[config.mk]
export PLATFORM = asap7
export DESIGN_NAME = hazard_controller
export DESIGN_NICKNAME = d
export VERILOG_FILES = /design/src/rtl/hazard_controller_pkg.sv /design/src/rtl/hazard_controller_forward_unit.sv /design/src/rtl/hazard_controller.sv
export SDC_FILE = /design/constraint.sdc
export NUM_CORES = 1
export LEC_CHECK = 0
export BUFFER_PORTS_ARGS = -buffer_cell BUFx2_ASAP7_75t_R
export CORE_MARGIN = 1.5
export CORE_UTILIZATION = 30
export CORNER = BC
export DETAILED_ROUTE_END_ITERATION = 6
export PLACE_DENSITY = 0.53
export SETUP_SLACK_MARGIN = 40.0
export SLEW_MARGIN = 10
export SYNTH_ARGS = -nofsm -noshare
export SYNTH_HDL_FRONTEND = slang
export SYNTH_SLANG_ARGS = --single-unit
[constraint.sdc]
# times in ps, capacitances in fF
create_clock -name clk -period 730 [get_ports clk]
set_input_delay 146 -clock clk [delete_from_list [all_inputs] [get_ports clk]]
set_output_delay 146 -clock clk [all_outputs]
set_load 5 [all_outputs]
[src/rtl/hazard_controller_pkg.sv]
// Shared definitions for the pipeline hazard controller.
//   state_t     : sequencing FSM state encoding (RUN / WAIT / ERR)
//   FWD_*       : ALU operand forward-select codes
//   WAIT_LIMIT  : terminal value of the memory wait counter
package hazard_controller_pkg;

  typedef enum logic [1:0] {
    ST_RUN  = 2'b00,
    ST_WAIT = 2'b01,
    ST_ERR  = 2'b10
  } state_t;

  localparam logic [1:0] FWD_RF  = 2'b00;
  localparam logic [1:0] FWD_WB  = 2'b01;
  localparam logic [1:0] FWD_MEM = 2'b10;

  localparam logic [3:0] WAIT_LIMIT = 4'd15;

endpackage

[src/rtl/hazard_controller_forward_unit.sv]
// Operand forwarding select for one ALU source.
//   rs_e_i                       : source register of the Execute instruction
//   rd_m_i, reg_write_m_i        : Memory-stage destination and write enable
//   rd_w_i, reg_write_w_i        : Writeback-stage destination and write enable
//   fwd_sel_o                    : 00 register file, 01 Writeback, 10 Memory
module forward_unit
  import hazard_controller_pkg::*;
(
  input  logic [4:0] rs_e_i,
  input  logic [4:0] rd_m_i,
  input  logic [4:0] rd_w_i,
  input  logic       reg_write_m_i,
  input  logic       reg_write_w_i,
  output logic [1:0] fwd_sel_o
);

  // Memory stage holds the younger result, so it is checked first.
  always_comb begin
    fwd_sel_o = FWD_RF;
    if (reg_write_m_i && (rd_m_i != 5'd0) && (rd_m_i == rs_e_i)) begin
      fwd_sel_o = FWD_MEM;
    end else if (reg_write_w_i && (rd_w_i != 5'd0) && (rd_w_i == rs_e_i)) begin
      fwd_sel_o = FWD_WB;
    end
  end

endmodule

[src/rtl/hazard_controller.sv]
// Pipeline hazard controller: forwarding, load-use stall, branch flush,
// data-memory wait sequencing with a timeout into a sticky error state,
// and a saturating count of stalled fetch cycles.
//   clk, rst                        : pipeline clock (falling edge), async active-low reset
//   Rs1D, Rs2D                      : Decode sources
//   Rs1E, Rs2E, RdE                 : Execute sources / destination
//   RdM, RdW, RegWriteM, RegWriteW  : Memory / Writeback destinations and enables
//   ResultSrcE, PCSrcE              : Execute load flag, branch taken
//   MemReqM, MemReadyM              : data-memory request / acknowledge
//   ForwardAE, ForwardBE            : ALU operand selects
//   StallF/D/E/M, FlushD/E          : pipeline register hold / clear
//   MemErr, StallCount              : sticky timeout flag, stalled fetch cycles
//
// state | meaning
// RUN   | normal operation, wait counter held at 0
// WAIT  | memory access outstanding, counter advances each cycle
// ERR   | memory timed out; everything stalled until reset
module hazard_controller
  import hazard_controller_pkg::*;
(
  input  logic        clk,
  input  logic        rst,
  input  logic [4:0]  Rs1D,
  input  logic [4:0]  Rs2D,
  input  logic [4:0]  Rs1E,
  input  logic [4:0]  Rs2E,
  input  logic [4:0]  RdE,
  input  logic [4:0]  RdM,
  input  logic [4:0]  RdW,
  input  logic        RegWriteM,
  input  logic        RegWriteW,
  input  logic        ResultSrcE,
  input  logic        PCSrcE,
  input  logic        MemReqM,
  input  logic        MemReadyM,
  output logic [1:0]  ForwardAE,
  output logic [1:0]  ForwardBE,
  output logic        StallF,
  output logic        StallD,
  output logic        StallE,
  output logic        StallM,
  output logic        FlushD,
  output logic        FlushE,
  output logic        MemErr,
  output logic [15:0] StallCount
);

  state_t      state_q;
  logic [3:0]  wait_cnt_q;
  logic        mem_err_q;
  logic [15:0] stall_cnt_q;
  logic [15:0] stall_cnt_d;

  logic [1:0]  fwd_a;
  logic [1:0]  fwd_b;
  logic        mem_wait;
  logic        lw_stall;
  logic        hold_all;
  logic        flush_ok;

  forward_unit u_fwd_a (
    .rs_e_i        (Rs1E),
    .rd_m_i        (RdM),
    .rd_w_i        (RdW),
    .reg_write_m_i (RegWriteM),
    .reg_write_w_i (RegWriteW),
    .fwd_sel_o     (fwd_a)
  );

  forward_unit u_fwd_b (
    .rs_e_i        (Rs2E),
    .rd_m_i        (RdM),
    .rd_w_i        (RdW),
    .reg_write_m_i (RegWriteM),
    .reg_write_w_i (RegWriteW),
    .fwd_sel_o     (fwd_b)
  );

  // Outputs are forced to their idle values while reset is low.
  assign ForwardAE = rst ? fwd_a : FWD_RF;
  assign ForwardBE = rst ? fwd_b : FWD_RF;

  assign mem_wait = MemReqM & ~MemReadyM;
  assign lw_stall = ResultSrcE && (RdE != 5'd0) && ((RdE == Rs1D) || (RdE == Rs2D));

  // A memory wait or timeout freezes the whole pipe and masks flushes;
  // otherwise a taken branch overrides a load-use stall.
  assign hold_all = rst & (mem_wait | (state_q == ST_ERR));
  assign flush_ok = rst & ~hold_all;

  assign StallF = hold_all | (flush_ok & lw_stall & ~PCSrcE);
  assign StallD = StallF;
  assign StallE = hold_all;
  assign StallM = hold_all;
  assign FlushD = flush_ok & PCSrcE;
  assign FlushE = flush_ok & (PCSrcE | lw_stall);

  assign MemErr     = mem_err_q;
  assign StallCount = stall_cnt_q;

  always_ff @(negedge clk or negedge rst) begin
    if (!rst) begin
      state_q    <= ST_RUN;
      wait_cnt_q <= 4'd0;
      mem_err_q  <= 1'b0;
    end else begin
      case (state_q)
        ST_RUN: begin
          wait_cnt_q <= 4'd0;
          if (mem_wait) begin
            state_q <= ST_WAIT;
          end
        end
        ST_WAIT: begin
          if (MemReadyM) begin
            state_q    <= ST_RUN;
            wait_cnt_q <= 4'd0;
          end else if (wait_cnt_q == WAIT_LIMIT - 4'd1) begin
            // Counter reaches the limit on this edge with no acknowledge.
            state_q    <= ST_ERR;
            wait_cnt_q <= WAIT_LIMIT;
            mem_err_q  <= 1'b1;
          end else begin
            wait_cnt_q <= wait_cnt_q + 4'd1;
          end
        end
        ST_ERR: begin
          mem_err_q <= 1'b1;
        end
        default: begin
          state_q    <= ST_RUN;
          wait_cnt_q <= 4'd0;
        end
      endcase
    end
  end

  assign stall_cnt_d = (StallF && (stall_cnt_q != 16'hFFFF)) ? stall_cnt_q + 16'd1
                                                             : stall_cnt_q;

  always_ff @(negedge clk or negedge rst) begin
    if (!rst) begin
      stall_cnt_q <= 16'd0;
    end else begin
      stall_cnt_q <= stall_cnt_d;
    end
  end

endmodule

==> results of run 1 <==
==> layout make-up <==
type / instances / area [um2] / share of cell area [%]
well taps: 66 / 1.92 / 5.51
clock buffers: 3 / 0.219 / 0.626
tie cells: 23 / 1.01 / 2.88
multi-input cells: 117 / 14.7 / 42.1
flip-flops and latches: 23 / 8.72 / 25.0
clock inverters: 24 / 1.08 / 3.09
repair buffers: 76 / 5.96 / 17.1
inverters: 29 / 1.33 / 3.80
==> registers in the layout, indices dropped and copies added (netlist names) <==
signal / count
state_q: 2
wait_cnt_q: 4
MemErr: 1
StallCount: 16
==> synth_stat cells <==
cell / instances
AND2x2_ASAP7_75t_R: 3
AND3x1_ASAP7_75t_R: 7
AND4x1_ASAP7_75t_R: 5
AND5x1_ASAP7_75t_R: 2
AO21x1_ASAP7_75t_R: 4
AO22x1_ASAP7_75t_R: 1
AO32x1_ASAP7_75t_R: 3
BUFx2_ASAP7_75t_R: 4
BUFx6f_ASAP7_75t_R: 2
DFFASRHQNx1_ASAP7_75t_R: 23
INVx1_ASAP7_75t_R: 30
NAND2x1_ASAP7_75t_R: 6
NOR2x1_ASAP7_75t_R: 4
NOR2x2_ASAP7_75t_R: 1
OA21x2_ASAP7_75t_R: 4
OAI21x1_ASAP7_75t_R: 2
OR3x1_ASAP7_75t_R: 7
OR3x2_ASAP7_75t_R: 4
OR4x1_ASAP7_75t_R: 6
OR4x2_ASAP7_75t_R: 5
OR5x1_ASAP7_75t_R: 7
OR5x2_ASAP7_75t_R: 1
TIEHIx1_ASAP7_75t_R: 1
XNOR2x1_ASAP7_75t_R: 9
XNOR2x2_ASAP7_75t_R: 25
XOR2x2_ASAP7_75t_R: 11
==> kinds of logic after synthesis <==
logic type             after synthesis
AND/OR/NAND/NOR                     58
XOR/XNOR                            45
buffers and inverters               36
flip-flops                          23
AO/OA/AOI/OAI                       14
other                                1
==> routing by layer <==
| metal | share of wire (%) | routed length (um) |
|---|---|---|
| M7 | 0 | 0 |
| M2 | 35 | 202 |
| M4 | 18 | 105 |
| M6 | 0 | 0 |
| M3 | 42 | 240 |
| M5 | 3.9 | 22 |
==> per-stage QoR <==
step	std cells	hold WS (ps)	util, %	area [um2]
finish	361	45.7	43.0	34.9
global route	361	48.4	43.0	34.9
CTS	361	46.0	42.8	34.8
detailed placement	330	45.6	40.4	32.8
global placement	330	45.8	40.4	32.8
floorplan	199	48.3	-	26.3
==> report_power, final <==
part	switching [W]	total (W)	internal, W	leakage, nW
clock	0.0000296	0.0000437	0.0000141	0.554
sequential	0.00000702	0.0000524	0.0000454	2.51
combinational	0.0000340	0.0000673	0.0000333	17.2
total	0.0000707	0.000163	0.0000927	20.3
==> repair_timing <==
item / 4_1_cts / 5_1_grt
pin swaps: 3 / 2
setup buffers: 5 / 0
setup endpoints to repair: 6 / 6
gates resized for setup: 12 / 5
==> critical path: stages, from the launching register on <==
cell and delay (ps):
DFFASRHQNx1_ASAP7_75t_R 46, INVx2_ASAP7_75t_R 11, AO22x2_ASAP7_75t_R 21, OR4x1_ASAP7_75t_R 23
OA21x2_ASAP7_75t_R 22, INVx3_ASAP7_75t_R 8, BUFx6f_ASAP7_75t_R 14
==> worst paths after layout <==
path	startpoint	endpoint	slack, ps	cells after the start
setup / recovery	state_q[1]	StallD	22	6
hold / removal	StallCount[10]	StallCount[10]	46	2
setup reg to reg	StallCount[0]	StallCount[3]	462	6
hold reg to reg	StallCount[10]	StallCount[10]	46	2
max in group asynchronous	rst	StallCount[0]	221	2
min in group asynchronous	rst	state_q[0]	488	2
==> impl_results.html, run 1 <==
<table>
<tr><th>Metric</th><th>Value</th></tr>
<tr><th colspan="2">Power</th></tr>
<tr><td>Max IR drop VDD</td><td>0.00145 V</td></tr>
<tr><td>Leak Pwr</td><td>20.3 nW</td></tr>
<tr><td>Total Power</td><td>0.000163 W</td></tr>
<tr><td>Pwr/cell area</td><td>4680 mW/mm2</td></tr>
<tr><th colspan="2">Clock network</th></tr>
<tr><td>Clock Latency Late Sink</td><td>roughly 50 ps</td></tr>
<tr><td>Clock transition at the registers of the reported paths</td><td>12 ps</td></tr>
<tr><td>H-tree lvl count</td><td>1</td></tr>
<tr><td>Clock sinks</td><td>23</td></tr>
<tr><td>TritonCTS clock tree</td><td>done</td></tr>
<tr><td>Root Buffer</td><td>BUFx2_ASAP7_75t_R</td></tr>
<tr><td>Number of hold buffers added after CTS</td><td>0</td></tr>
<tr><td>Number of buffers created by CTS</td><td>3</td></tr>
<tr><td>Longest Clk Path Bufs</td><td>2</td></tr>
<tr><th colspan="2">Setup path</th></tr>
<tr><td>Crit path launch type</td><td>flip-flop</td></tr>
<tr><td>Path type of the worst setup path</td><td>flip-flop to primary output</td></tr>
<tr><td>Kind of capture point of the worst setup path</td><td>primary output</td></tr>
<tr><td>Largest fanout on the critical path</td><td>4</td></tr>
<tr><td>Required time of the critical path</td><td>584 ps</td></tr>
<tr><td>Data arrival, critical path</td><td>562 ps</td></tr>
<tr><th colspan="2">Hold path</th></tr>
<tr><td>Class of the tightest hold or removal check</td><td>flip-flop to flip-flop</td></tr>
<tr><th colspan="2">Placement</th></tr>
<tr><td>Worst setup slack after placement</td><td>approximately 27 ps</td></tr>
<tr><td>Final HPWL DP</td><td>474 um</td></tr>
<tr><td>Port Buffers</td><td>69</td></tr>
<tr><td>Placer congestion estimate</td><td>0.532</td></tr>
<tr><th colspan="2">Cells and area</th></tr>
<tr><td>Share of cells above drive strength 1</td><td>roughly 47%</td></tr>
<tr><td>Commonest non-fill, non-tap cells in the layout</td><td>BUFx2_ASAP7_75t_R (66), INVx1_ASAP7_75t_R (49), XNOR2x2_ASAP7_75t_R (25), DFFASRHQNx1_ASAP7_75t_R (23), TIEHIx1_ASAP7_75t_R (23)</td></tr>
<tr><td>Net count reported at finish</td><td>339</td></tr>
<tr><td>Fillcell total</td><td>461</td></tr>
<tr><td>Most common library cell in the layout ignoring fill and taps</td><td>BUFx2_ASAP7_75t_R</td></tr>
<tr><td>Area growth from synthesis to final layout</td><td>38.2%</td></tr>
<tr><td>Number of antenna diodes</td><td>0</td></tr>
<tr><th colspan="2">STA</th></tr>
<tr><td>Number of failing hold endpoints at the final stage</td><td>0</td></tr>
<tr><td>Slew at the pin closest to its max-slew limit</td><td>roughly 64 ps</td></tr>
<tr><td>Unrepaired setup endpoints after global routing</td><td>yes</td></tr>
<tr><td>Relative slew margins</td><td>80.1%</td></tr>
<tr><td>Clock skew after layout</td><td>approximately 5.7 ps</td></tr>
<tr><td>Setup ws final</td><td>roughly 22 ps</td></tr>
<tr><td>Post-route setup TNS</td><td>0 ps</td></tr>
<tr><td>Total of endpoints with negative setup slack in the final report</td><td>0</td></tr>
<tr><td>Pins Over Slew Limit</td><td>0</td></tr>
<tr><th colspan="2">Synthesis</th></tr>
<tr><td>Cells taking the most area after synthesis</td><td>DFFASRHQNx1_ASAP7_75t_R (34%), XNOR2x2_ASAP7_75t_R (16%), XOR2x2_ASAP7_75t_R (7.0%)</td></tr>
<tr><td>Compound-Gate Fraction of Synth Area</td><td>5.82%</td></tr>
<tr><td>Combinational family with the most area after synthesis</td><td>XOR/XNOR gates</td></tr>
<tr><td>Fraction of the mapped netlist area in adder cells</td><td>0%</td></tr>
<tr><td>Yosys synthesis warning count</td><td>1</td></tr>
<tr><td>Gate Count Post-Synth</td><td>177</td></tr>
<tr><td>Post-synthesis simple-gate area fraction</td><td>23.0%</td></tr>
<tr><td>Mapped Area</td><td>25.3 um2</td></tr>
<tr><td>Post-synthesis xor/xnor area fraction</td><td>29.1%</td></tr>
<tr><td>Average instance area after synthesis</td><td>between 0.1 and 0.15 um2</td></tr>
<tr><td>Sequential fraction of the synthesis area</td><td>34.5%</td></tr>
<tr><td>Yosys top cell by area</td><td>DFFASRHQNx1_ASAP7_75t_R</td></tr>
<tr><td>Number of synthesized register bits</td><td>23</td></tr>
<tr><td>Top cell type's share of synthesized area</td><td>34.5%</td></tr>
<tr><td>Number of distinct library cell variants in the gate-level netlist after synthesis</td><td>26</td></tr>
<tr><th colspan="2">Global route</th></tr>
<tr><td>Grt ovf</td><td>0</td></tr>
<tr><td>GR Util M3</td><td>8.34%</td></tr>
<tr><td>GRT M2 Usage</td><td>8.81%</td></tr>
<tr><td>Maximum number of pins on one net before global-route repair</td><td>29</td></tr>
<tr><td>Wire length of the first global-routing pass</td><td>926 um</td></tr>
<tr><td>Global routing M4 resource utilization</td><td>4.76%</td></tr>
<tr><td>Number of global-route vias before repair</td><td>2,045</td></tr>
<tr><td>Most congested layer reported by global routing</td><td>M2</td></tr>
<tr><td>Global router's overall resource usage</td><td>4.68%</td></tr>
<tr><th colspan="2">Floorplanning</th></tr>
<tr><td>Width of the die</td><td>~12 um</td></tr>
<tr><td>I/O pin count</td><td>70</td></tr>
<tr><td>Starting density of the core</td><td>31.1%</td></tr>
<tr><td>Std-Cell Core Area</td><td>81.3 um2</td></tr>
<tr><td>Num rows</td><td>33</td></tr>
<tr><td>Area of the die</td><td>148 um2</td></tr>
<tr><td>Die height</td><td>roughly 12 um</td></tr>
<tr><th colspan="2">Route</th></tr>
<tr><td>DR iter-0 viols</td><td>38</td></tr>
<tr><td>Final routed DRC violation total</td><td>0</td></tr>
<tr><td>Number of routed nets with antenna violations</td><td>0</td></tr>
<tr><td>Count of TritonRoute iterations in the first routing pass</td><td>2</td></tr>
<tr><td>Total number of vias</td><td>1,990</td></tr>
<tr><td>Mean number of vias per cell</td><td>5.51</td></tr>
<tr><td>Average wire per standard cell</td><td>1.58 um</td></tr>
<tr><td>Final WL</td><td>571 um</td></tr>
<tr><th colspan="2">Status</th></tr>
<tr><td>Status</td><td>completed</td></tr>
<tr><th colspan="2">Run</th></tr>
<tr><td>Count of maximum capacitance violations</td><td>0</td></tr>
</table>
No activity file was read; power rests on OpenSTA's default activity.
==> run 2, diff against run 1 <==
--- a/config.mk
+++ b/config.mk
@@ -6,6 +6,7 @@
 export NUM_CORES = 1
 export LEC_CHECK = 0
 export BUFFER_PORTS_ARGS = -buffer_cell BUFx2_ASAP7_75t_R
+export CORE_ASPECT_RATIO = 0.5
 export CORE_MARGIN = 1.5
 export CORE_UTILIZATION = 30
 export CORNER = BC
==> run 2 against run 1 <==
- combinational power is essentially flat
- via count grew 4.1%
- count of clock-buffer cells in the layout unchanged
- setup slack better by 0.45 ps
- sequential power hardly changed
- worst hold slack improved by 0.54 ps
- critical path type unchanged
- non-clock buffer count grew 2
- cell area shrank 0.75%
- critical endpoint is now StallF
==> impl_results.html, run 2 (synthesized netlist as in run 1, its figures left out) <==
<table>
<tr><th>Metric</th><th>Value</th></tr>
<tr><th colspan="2">Floorplanning</th></tr>
<tr><td>Starting density of the core</td><td>31.4% (was 31.1%)</td></tr>
<tr><td>Die height</td><td>9.49 um (was 12.2 um)</td></tr>
<tr><td>Std-Cell Core Area</td><td>80.5 um2 (was 81.3 um2)</td></tr>
<tr><td>Num rows</td><td>23 (was 33)</td></tr>
<tr><td>I/O pin count</td><td>70 (unchanged)</td></tr>
<tr><td>Area of the die</td><td>152 um2 (was 148 um2)</td></tr>
<tr><td>Width of the die</td><td>16.0 um (was 12.2 um)</td></tr>
<tr><th colspan="2">Route</th></tr>
<tr><td>Count of TritonRoute iterations in the first routing pass</td><td>2 (unchanged)</td></tr>
<tr><td>Total number of vias</td><td>2,072 (was 1,990)</td></tr>
<tr><td>Total length of routed M4 wires</td><td>75 um (was 105 um)</td></tr>
<tr><td>DR iter-0 viols</td><td>21 (was 38)</td></tr>
<tr><td>Final routed DRC violation total</td><td>0 (unchanged)</td></tr>
<tr><td>Mean number of vias per cell</td><td>6.04 (was 5.51)</td></tr>
<tr><td>Length of routed M3 wiring</td><td>275 um (was 240 um)</td></tr>
<tr><td>Average wire per standard cell</td><td>1.76 um (was 1.58 um)</td></tr>
<tr><td>Final WL</td><td>602 um (was 571 um)</td></tr>
<tr><td>Number of routed nets with antenna violations</td><td>0 (unchanged)</td></tr>
<tr><td>Post-route M2 wirelength</td><td>197 um (was 202 um)</td></tr>
<tr><th colspan="2">Global route</th></tr>
<tr><td>Grt ovf</td><td>0 (unchanged)</td></tr>
<tr><td>Number of global-route vias before repair</td><td>2,180 (was 2,045)</td></tr>
<tr><td>Maximum number of pins on one net before global-route repair</td><td>29 (unchanged)</td></tr>
<tr><td>Global router's overall resource usage</td><td>4.76% (was 4.68%)</td></tr>
<tr><td>Wire length of the first global-routing pass</td><td>964 um (was 926 um)</td></tr>
<tr><th colspan="2">Power</th></tr>
<tr><td>Comb power frac</td><td>40.4% (was 41.2%)</td></tr>
<tr><td>Internal power component</td><td>0.0000964 W (was 0.0000927 W)</td></tr>
<tr><td>Sequential share of power</td><td>31.5% (was 32.1%)</td></tr>
<tr><td>Leak Pwr</td><td>20.7 nW (was 20.3 nW)</td></tr>
<tr><td>Max IR drop VDD</td><td>0.00204 V (was 0.00145 V)</td></tr>
<tr><td>Power spent charging and discharging nets</td><td>0.0000709 W (was 0.0000707 W)</td></tr>
<tr><td>Pwr/cell area</td><td>4830 mW/mm2 (was 4680 mW/mm2)</td></tr>
<tr><td>Clock Power Share</td><td>28.1% (was 26.7%)</td></tr>
<tr><td>Switching power as a share of total power</td><td>42.4% (was 43.3%)</td></tr>
<tr><th colspan="2">STA</th></tr>
<tr><td>Clock skew after layout</td><td>4.13 ps (was 5.73 ps)</td></tr>
<tr><td>Post-route setup TNS</td><td>0 ps (unchanged)</td></tr>
<tr><td>Slew at the pin closest to its max-slew limit</td><td>63.0 ps (was 63.7 ps)</td></tr>
<tr><td>Total of endpoints with negative setup slack in the final report</td><td>0 (unchanged)</td></tr>
<tr><td>Number of failing hold endpoints at the final stage</td><td>0 (unchanged)</td></tr>
<tr><td>Pins Over Slew Limit</td><td>0 (unchanged)</td></tr>
<tr><td>Relative slew margins</td><td>80.3% (was 80.1%)</td></tr>
<tr><td>Worst hold-check slack</td><td>46.2 ps (was 45.7 ps)</td></tr>
<tr><td>Unrepaired setup endpoints after global routing</td><td>yes (unchanged)</td></tr>
<tr><th colspan="2">Cells and area</th></tr>
<tr><td>Util after Layout</td><td>43.1% (was 43.0%)</td></tr>
<tr><td>Share of cells above drive strength 1</td><td>47.8% (was 47.1%)</td></tr>
<tr><td>Commonest non-fill, non-tap cells in the layout</td><td>BUFx2_ASAP7_75t_R (63), INVx1_ASAP7_75t_R (49), XNOR2x2_ASAP7_75t_R (25), DFFASRHQNx1_ASAP7_75t_R (23), TIEHIx1_ASAP7_75t_R (23) (was BUFx2_ASAP7_75t_R (66), INVx1_ASAP7_75t_R (49), XNOR2x2_ASAP7_75t_R (25), DFFASRHQNx1_ASAP7_75t_R (23), TIEHIx1_ASAP7_75t_R (23))</td></tr>
<tr><td>Number of antenna diodes</td><td>0 (unchanged)</td></tr>
<tr><td>Number of flip-flops in the largest register</td><td>16 (unchanged)</td></tr>
<tr><td>Fillcell total</td><td>440 (was 461)</td></tr>
<tr><td>Most common library cell in the layout ignoring fill and taps</td><td>BUFx2_ASAP7_75t_R (unchanged)</td></tr>
<tr><td>Final standard cell count with taps included and fillers excluded</td><td>343 (was 361)</td></tr>
<tr><td>Area growth from synthesis to final layout</td><td>37.1% (was 38.2%)</td></tr>
<tr><td>Net count reported at finish</td><td>341 (was 339)</td></tr>
<tr><th colspan="2">Clock network</th></tr>
<tr><td>TritonCTS clock tree</td><td>done (unchanged)</td></tr>
<tr><td>H-tree lvl count</td><td>1 (unchanged)</td></tr>
<tr><td>Clock sinks</td><td>23 (unchanged)</td></tr>
<tr><td>Root Buffer</td><td>BUFx4_ASAP7_75t_R (was BUFx2_ASAP7_75t_R)</td></tr>
<tr><td>Longest Clk Path Bufs</td><td>2 (unchanged)</td></tr>
<tr><td>Number of buffers created by CTS</td><td>3 (unchanged)</td></tr>
<tr><td>Clock Latency Late Sink</td><td>52 ps (was 49 ps)</td></tr>
<tr><td>Clock transition at the registers of the reported paths</td><td>9 ps (was 12 ps)</td></tr>
<tr><th colspan="2">Placement</th></tr>
<tr><td>Placer congestion estimate</td><td>0.532 (about the same)</td></tr>
<tr><td>Final HPWL DP</td><td>497 um (was 474 um)</td></tr>
<tr><td>Cell count after placement</td><td>310 (was 330)</td></tr>
<tr><td>Port Buffers</td><td>69 (unchanged)</td></tr>
<tr><th colspan="2">Run</th></tr>
<tr><td>Count of maximum capacitance violations</td><td>0 (unchanged)</td></tr>
<tr><th colspan="2">Setup path</th></tr>
<tr><td>Crit path launch type</td><td>flip-flop (unchanged)</td></tr>
<tr><td>Required time of the critical path</td><td>584 ps (about the same)</td></tr>
<tr><td>Data arrival, critical path</td><td>561 ps (was 562 ps)</td></tr>
<tr><td>Kind of capture point of the worst setup path</td><td>primary output (unchanged)</td></tr>
<tr><td>Largest fanout on the critical path</td><td>3 (was 4)</td></tr>
<tr><td>Path type of the worst setup path</td><td>flip-flop to primary output (unchanged)</td></tr>
<tr><th colspan="2">Status</th></tr>
<tr><td>Status</td><td>completed (unchanged)</td></tr>
<tr><th colspan="2">Hold path</th></tr>
<tr><td>Class of the tightest hold or removal check</td><td>flip-flop to flip-flop (unchanged)</td></tr>
</table>
## run 2: cell types whose count changed in the layout (fill, tap and decap cells not counted), sizes merged
cell  delta
BUF      +2
## run 2: cell type report
| type | count | area, um2 | area share (%) |
|---|---|---|---|
| Sequential cell | 23 | 8.72 | 25.1 |
| Clock buffer | 3 | 0.306 | 0.883 |
| Tie cell | 23 | 1.01 | 2.90 |
| Inverter | 29 | 1.33 | 3.83 |
| Tap cell | 46 | 1.34 | 3.87 |
| Timing Repair Buffer | 78 | 6.14 | 17.7 |
| Clock inverter | 24 | 1.08 | 3.11 |
| Multi-Input combinational cell | 117 | 14.8 | 42.6 |
## run 2: power by group through the flow
stage            Clock, W  Combinational [W]  Sequential, W
3_3_place_gp   0.00000981          0.0000668      0.0000531
5_1_grt         0.0000525          0.0000706      0.0000533
4_1_cts         0.0000477          0.0000681      0.0000527
2_1_floorplan  0.00000981          0.0000483      0.0000520
6_report        0.0000470          0.0000676      0.0000527
3_5_place_dp   0.00000981          0.0000672      0.0000534
## run 2: metal layers
| metal | share of wire [%] | vias to the layer above | GRT usage, % |
|---|---|---|---|
| M1 | - | 799 | - |
| M2 | 33 | 1072 | 7.98 |
| M3 | 46 | 141 | 9.61 |
| M4 | 12 | 60 | 3.03 |
| M5 | 8.8 | 0 | 2.82 |
| M6 | 0 | 0 | 0 |
| M7 | 0 | - | 0 |
## run 2: worst max-delay path, stage by stage, from the launching register on
cell and delay, ps:
DFFASRHQNx1_ASAP7_75t_R 45, INVx2_ASAP7_75t_R 12, AO22x2_ASAP7_75t_R 21, OR4x1_ASAP7_75t_R 23, OA21x2_ASAP7_75t_R 21, INVx3_ASAP7_75t_R 8, BUFx6f_ASAP7_75t_R 14
## run 2: path summary, 6_finish.rpt
check	startpoint	to	slack, ps	cells past startpoint
max in group asynchronous	rst	wait_cnt_q[2]	226	2
worst max-delay path	state_q[1]	StallF	23	6
worst min-delay path	StallCount[10]	StallCount[10]	46	2
worst max register to register	StallCount[0]	StallCount[3]	464	6
worst min register to register	StallCount[10]	StallCount[10]	46	2
min in group asynchronous	rst	StallCount[2]	485	2
## run 2: repair_timing
item                       4_1_cts  5_1_grt
pin swaps                        2        5
gates resized for setup         11        7
hold buffers                     0        0
setup endpoints to repair        6        6
setup buffers                    5        2
## run 2: stage by stage
step	cell area [um2]	setup slack (ps)	total power, W
floorplan	26.3	40.7	0.000110
global placement	32.3	30.8	0.000130
detailed placement	32.3	28.8	0.000130
CTS	34.2	22.2	0.000169
global route	34.7	15.8	0.000176
finish	34.7	22.7	0.000167
==> run 3, diff against run 2 <==
--- a/config.mk
+++ b/config.mk
@@ -5,13 +5,14 @@
 export SDC_FILE = /design/constraint.sdc
 export NUM_CORES = 1
 export LEC_CHECK = 0
+export ABC_AREA = 1
 export BUFFER_PORTS_ARGS = -buffer_cell BUFx2_ASAP7_75t_R
 export CORE_ASPECT_RATIO = 0.5
 export CORE_MARGIN = 1.5
 export CORE_UTILIZATION = 30
 export CORNER = BC
 export DETAILED_ROUTE_END_ITERATION = 6
-export PLACE_DENSITY = 0.53
+export PLACE_DENSITY = 0.51
 export SETUP_SLACK_MARGIN = 40.0
 export SLEW_MARGIN = 10
 export SYNTH_ARGS = -nofsm -noshare
==> run 3 against run 2 <==
- cell area up 16%
- core utilization fell by 3.0 points
- critical path depth grew 2
- via count up 15%
- worst hold slack worse by 8.2 ps
- largest cell class unchanged
- largest power group unchanged
- highest routed layer unchanged
==> impl_results.html, run 3 <==
<table>
<tr><th>Metric</th><th>Value</th></tr>
<tr><th colspan="2">Cells and area</th></tr>
<tr><td>Net count reported at finish</td><td>390 (was 341)</td></tr>
<tr><td>Final standard cell count with taps included and fillers excluded</td><td>398 (was 343)</td></tr>
<tr><td>Number of flip-flops in the largest register</td><td>16 (unchanged)</td></tr>
<tr><td>Area growth from synthesis to final layout</td><td>30.7% (was 37.1%)</td></tr>
<tr><td>Commonest non-fill, non-tap cells in the layout</td><td>BUFx2_ASAP7_75t_R (63), INVx1_ASAP7_75t_R (55), XOR2x2_ASAP7_75t_R (35), OAI21x1_ASAP7_75t_R (35) (was BUFx2_ASAP7_75t_R (63), INVx1_ASAP7_75t_R (49), XNOR2x2_ASAP7_75t_R (25), DFFASRHQNx1_ASAP7_75t_R (23), TIEHIx1_ASAP7_75t_R (23))</td></tr>
<tr><td>Util after Layout</td><td>40.1% (was 43.1%)</td></tr>
<tr><td>Most common library cell in the layout ignoring fill and taps</td><td>BUFx2_ASAP7_75t_R (unchanged)</td></tr>
<tr><td>Share of cells above drive strength 1</td><td>42.2% (was 47.8%)</td></tr>
<tr><td>Number of antenna diodes</td><td>0 (unchanged)</td></tr>
<tr><th colspan="2">Global route</th></tr>
<tr><td>Number of global-route vias before repair</td><td>2,375 (was 2,180)</td></tr>
<tr><td>Wire length of the first global-routing pass</td><td>1.08 mm (was 964 um)</td></tr>
<tr><td>Maximum number of pins on one net before global-route repair</td><td>28 (was 29)</td></tr>
<tr><td>Global router's overall resource usage</td><td>4.73% (was 4.76%)</td></tr>
<tr><td>Grt ovf</td><td>0 (unchanged)</td></tr>
<tr><th colspan="2">Setup path</th></tr>
<tr><td>Slack of the worst reg-to-reg path</td><td>470 ps (was 464 ps)</td></tr>
<tr><td>Kind of capture point of the worst setup path</td><td>primary output (unchanged)</td></tr>
<tr><td>Worst reg2reg path depth</td><td>8 (was 6)</td></tr>
<tr><td>Largest fanout on the critical path</td><td>3 (unchanged)</td></tr>
<tr><td>Endpoint of the worst register-to-register path</td><td>StallCount[3] (unchanged)</td></tr>
<tr><td>Crit path launch type</td><td>flip-flop (unchanged)</td></tr>
<tr><td>Data arrival, critical path</td><td>566 ps (was 561 ps)</td></tr>
<tr><td>Startpoint of the worst register-to-register path</td><td>StallCount[0] (unchanged)</td></tr>
<tr><td>Path type of the worst setup path</td><td>flip-flop to primary output (unchanged)</td></tr>
<tr><td>Required time of the critical path</td><td>584 ps (about the same)</td></tr>
<tr><th colspan="2">Synthesis</th></tr>
<tr><td>Sequential fraction of the synthesis area</td><td>28.4% (was 34.5%)</td></tr>
<tr><td>Commonest cells post-synth</td><td>OAI21x1_ASAP7_75t_R (35), XOR2x2_ASAP7_75t_R (35), INVx1_ASAP7_75t_R (33) (was INVx1_ASAP7_75t_R (30), XNOR2x2_ASAP7_75t_R (25), DFFASRHQNx1_ASAP7_75t_R (23))</td></tr>
<tr><td>Number of distinct library cell variants in the gate-level netlist after synthesis</td><td>30 (was 26)</td></tr>
<tr><td>Gate Count Post-Synth</td><td>226 (was 177)</td></tr>
<tr><td>Flip-flop cell with the highest count after synthesis</td><td>DFFASRHQNx1_ASAP7_75t_R (unchanged)</td></tr>
<tr><td>Yosys synthesis warning count</td><td>1 (unchanged)</td></tr>
<tr><td>Top cell type's share of synthesized area</td><td>28.4% (was 34.5%)</td></tr>
<tr><td>Mapped Area</td><td>30.7 um2 (was 25.3 um2)</td></tr>
<tr><td>Yosys top cell by area</td><td>DFFASRHQNx1_ASAP7_75t_R (unchanged)</td></tr>
<tr><td>Async SR Flop Fraction</td><td>100% (unchanged)</td></tr>
<tr><td>Average instance area after synthesis</td><td>0.136 um2 (was 0.143 um2)</td></tr>
<tr><td>Number of synthesized register bits</td><td>23 (unchanged)</td></tr>
<tr><td>Cells taking the most area after synthesis</td><td>DFFASRHQNx1_ASAP7_75t_R (28%), XOR2x2_ASAP7_75t_R (18%), OAI21x1_ASAP7_75t_R (13%) (was DFFASRHQNx1_ASAP7_75t_R (34%), XNOR2x2_ASAP7_75t_R (16%), XOR2x2_ASAP7_75t_R (7.0%))</td></tr>
<tr><th colspan="2">Route</th></tr>
<tr><td>Final WL</td><td>663 um (was 602 um)</td></tr>
<tr><td>Final routed DRC violation total</td><td>0 (unchanged)</td></tr>
<tr><td>Mean number of vias per cell</td><td>5.96 (was 6.04)</td></tr>
<tr><td>Total number of vias</td><td>2,374 (was 2,072)</td></tr>
<tr><td>Average wire per standard cell</td><td>1.67 um (was 1.76 um)</td></tr>
<tr><td>Count of TritonRoute iterations in the first routing pass</td><td>4 (was 2)</td></tr>
<tr><td>Number of routed nets with antenna violations</td><td>0 (unchanged)</td></tr>
<tr><td>DR iter-0 viols</td><td>39 (was 21)</td></tr>
<tr><th colspan="2">STA</th></tr>
<tr><td>Relative slew margins</td><td>73.5% (was 80.3%)</td></tr>
<tr><td>Number of failing hold endpoints at the final stage</td><td>0 (unchanged)</td></tr>
<tr><td>Post-route setup TNS</td><td>0 ps (unchanged)</td></tr>
<tr><td>Worst hold-check slack</td><td>38.0 ps (was 46.2 ps)</td></tr>
<tr><td>Slew at the pin closest to its max-slew limit</td><td>84.7 ps (was 63.0 ps)</td></tr>
<tr><td>Pins Over Slew Limit</td><td>0 (unchanged)</td></tr>
<tr><td>Clock skew after layout</td><td>5.08 ps (was 4.13 ps)</td></tr>
<tr><td>Unrepaired setup endpoints after global routing</td><td>yes (unchanged)</td></tr>
<tr><td>Total of endpoints with negative setup slack in the final report</td><td>0 (unchanged)</td></tr>
<tr><th colspan="2">Clock network</th></tr>
<tr><td>Clock Latency Late Sink</td><td>53 ps (was 52 ps)</td></tr>
<tr><td>TritonCTS clock tree</td><td>done (unchanged)</td></tr>
<tr><td>Number of hold buffers added after CTS</td><td>0 (unchanged)</td></tr>
<tr><td>Clock sinks</td><td>23 (unchanged)</td></tr>
<tr><td>Root Buffer</td><td>BUFx4_ASAP7_75t_R (unchanged)</td></tr>
<tr><td>Clock transition at the registers of the reported paths</td><td>10 ps (was 9 ps)</td></tr>
<tr><td>H-tree lvl count</td><td>1 (unchanged)</td></tr>
<tr><td>Number of buffers created by CTS</td><td>3 (unchanged)</td></tr>
<tr><td>Longest Clk Path Bufs</td><td>2 (unchanged)</td></tr>
<tr><th colspan="2">Floorplanning</th></tr>
<tr><td>Num rows</td><td>26 (was 23)</td></tr>
<tr><td>Std-Cell Core Area</td><td>100 um2 (was 80.5 um2)</td></tr>
<tr><td>Width of the die</td><td>17.3 um (was 16.0 um)</td></tr>
<tr><td>Starting density of the core</td><td>30.7% (was 31.4%)</td></tr>
<tr><td>I/O pin count</td><td>70 (unchanged)</td></tr>
<tr><td>Area of the die</td><td>176 um2 (was 152 um2)</td></tr>
<tr><td>Die height</td><td>10.2 um (was 9.49 um)</td></tr>
<tr><th colspan="2">Hold path</th></tr>
<tr><td>Hold worst-path end</td><td>MemErr (was StallCount[10])</td></tr>
<tr><td>Class of the tightest hold or removal check</td><td>flip-flop to flip-flop (unchanged)</td></tr>
<tr><td>Min-Delay Path Depth</td><td>1 (was 2)</td></tr>
<tr><td>Hold path start</td><td>MemErr (was StallCount[10])</td></tr>
<tr><th colspan="2">Power</th></tr>
<tr><td>Max IR drop VDD</td><td>0.00107 V (was 0.00204 V)</td></tr>
<tr><td>Pwr/cell area</td><td>3970 mW/mm2 (was 4830 mW/mm2)</td></tr>
<tr><td>Leak Pwr</td><td>24.3 nW (was 20.7 nW)</td></tr>
<tr><th colspan="2">Placement</th></tr>
<tr><td>Placer congestion estimate</td><td>0.524 (was 0.532)</td></tr>
<tr><td>Final HPWL DP</td><td>556 um (was 497 um)</td></tr>
<tr><td>Port Buffers</td><td>69 (unchanged)</td></tr>
<tr><td>Cell count after placement</td><td>366 (was 310)</td></tr>
<tr><th colspan="2">Status</th></tr>
<tr><td>Status</td><td>completed (unchanged)</td></tr>
<tr><th colspan="2">Run</th></tr>
<tr><td>Count of maximum capacitance violations</td><td>0 (unchanged)</td></tr>
</table>
## run 3: changes by cell type in the layout (fill, tap and decap cells not counted), moves of 4 or more
| cell | delta |
|---|---|
| XNOR2x1_ASAP7_75t_R | -9 |
| OR4x1_ASAP7_75t_R | -4 |
| INVx1_ASAP7_75t_R | +6 |
| OR4x2_ASAP7_75t_R | -5 |
| OR3x1_ASAP7_75t_R | -7 |
| OR3x2_ASAP7_75t_R | -4 |
| XNOR2x2_ASAP7_75t_R | -20 |
| NOR2x1_ASAP7_75t_R | +12 |
| OAI21x1_ASAP7_75t_R | +33 |
| AOI21x1_ASAP7_75t_R | +5 |
| NAND2x1_ASAP7_75t_R | +13 |
| XOR2x2_ASAP7_75t_R | +24 |
## run 3: logic make-up (layout without fill, tap and decap cells)
kind of cell | count (synthesis) | count (layout) | share of synthesized area, %
buffers and inverters | 44 | 142 | 8.02
flip-flops | 23 | 23 | 28.4
AO/OA/AOI/OAI | 51 | 51 | 18.6
XOR/XNOR | 40 | 40 | 20.9
AND/OR/NAND/NOR | 67 | 67 | 24.0
other | 1 | 23 | 0.142
## run 3: what timing repair did
item / 4_1_cts / 5_1_grt
setup endpoints to repair: 4 / 6
gates cloned: 0 / 0
pin swaps: 3 / 0
setup buffers: 6 / 0
gates resized for setup: 4 / 9
## run 3: per-stage QoR
stage	instance area [um2]	setup slack [ps]	power (W)
final	40.1	18.0	0.000159
after global routing	40.1	8.66	0.000167
after floorplan	31.8	41.4	0.000106
after CTS	39.9	16.6	0.000160
after global placement	37.9	44.8	0.000122
after detailed placement	37.9	40.4	0.000123
## run 3: per-layer routing
layer  share of wire [%]  wire, um  up-vias  GRT usage [%]
M1                     -         -      937              -
M2                    37       245     1235           8.84
M3                    45       301      146           9.24
M4                    10        67       56           3.02
M5                   7.2        48        0           2.12
M6                     0         0        0              0
M7                     0         0        -              0
## run 3: area by class of cell
cell class	instances	area (um2)
multi-input combinational	158	19.6
inverter	38	1.82
tap	52	1.52
clock buffer	3	0.306
timing repair buffer	77	6.05
sequential	23	8.72
tie	23	1.01
clock inverter	24	1.08
fill	541	59.9
## run 3: critical path: stages, from the launching register on
cell and delay [ps]:
DFFASRHQNx1_ASAP7_75t_R 49, INVx4_ASAP7_75t_R 9, NAND2x2_ASAP7_75t_R 10, AND3x4_ASAP7_75t_R 23, NAND2x2_ASAP7_75t_R 8, INVx2_ASAP7_75t_R 6
OAI21x1_ASAP7_75t_R 8, OAI21x1_ASAP7_75t_R 13, BUFx3_ASAP7_75t_R 20
## run 3: where the power goes
part | total (W) | internal [W] | switching, W
logic | 0.0000665 | 0.0000304 | 0.0000361
registers | 0.0000461 | 0.0000397 | 0.00000637
clock network | 0.0000469 | 0.0000176 | 0.0000292
total | 0.000159 | 0.0000877 | 0.0000717
## run 3: how the worst max path moves through the flow
stage                     to  startpoint  slack (ps)
6_report              StallF  state_q[1]          18
5_1_grt               StallF  state_q[1]           9
4_1_cts               StallF  state_q[1]          17
3_5_place_dp   StallCount[3]   MemReadyM          40
3_3_place_gp   StallCount[5]   MemReadyM          45
2_1_floorplan         StallF  state_q[1]          41
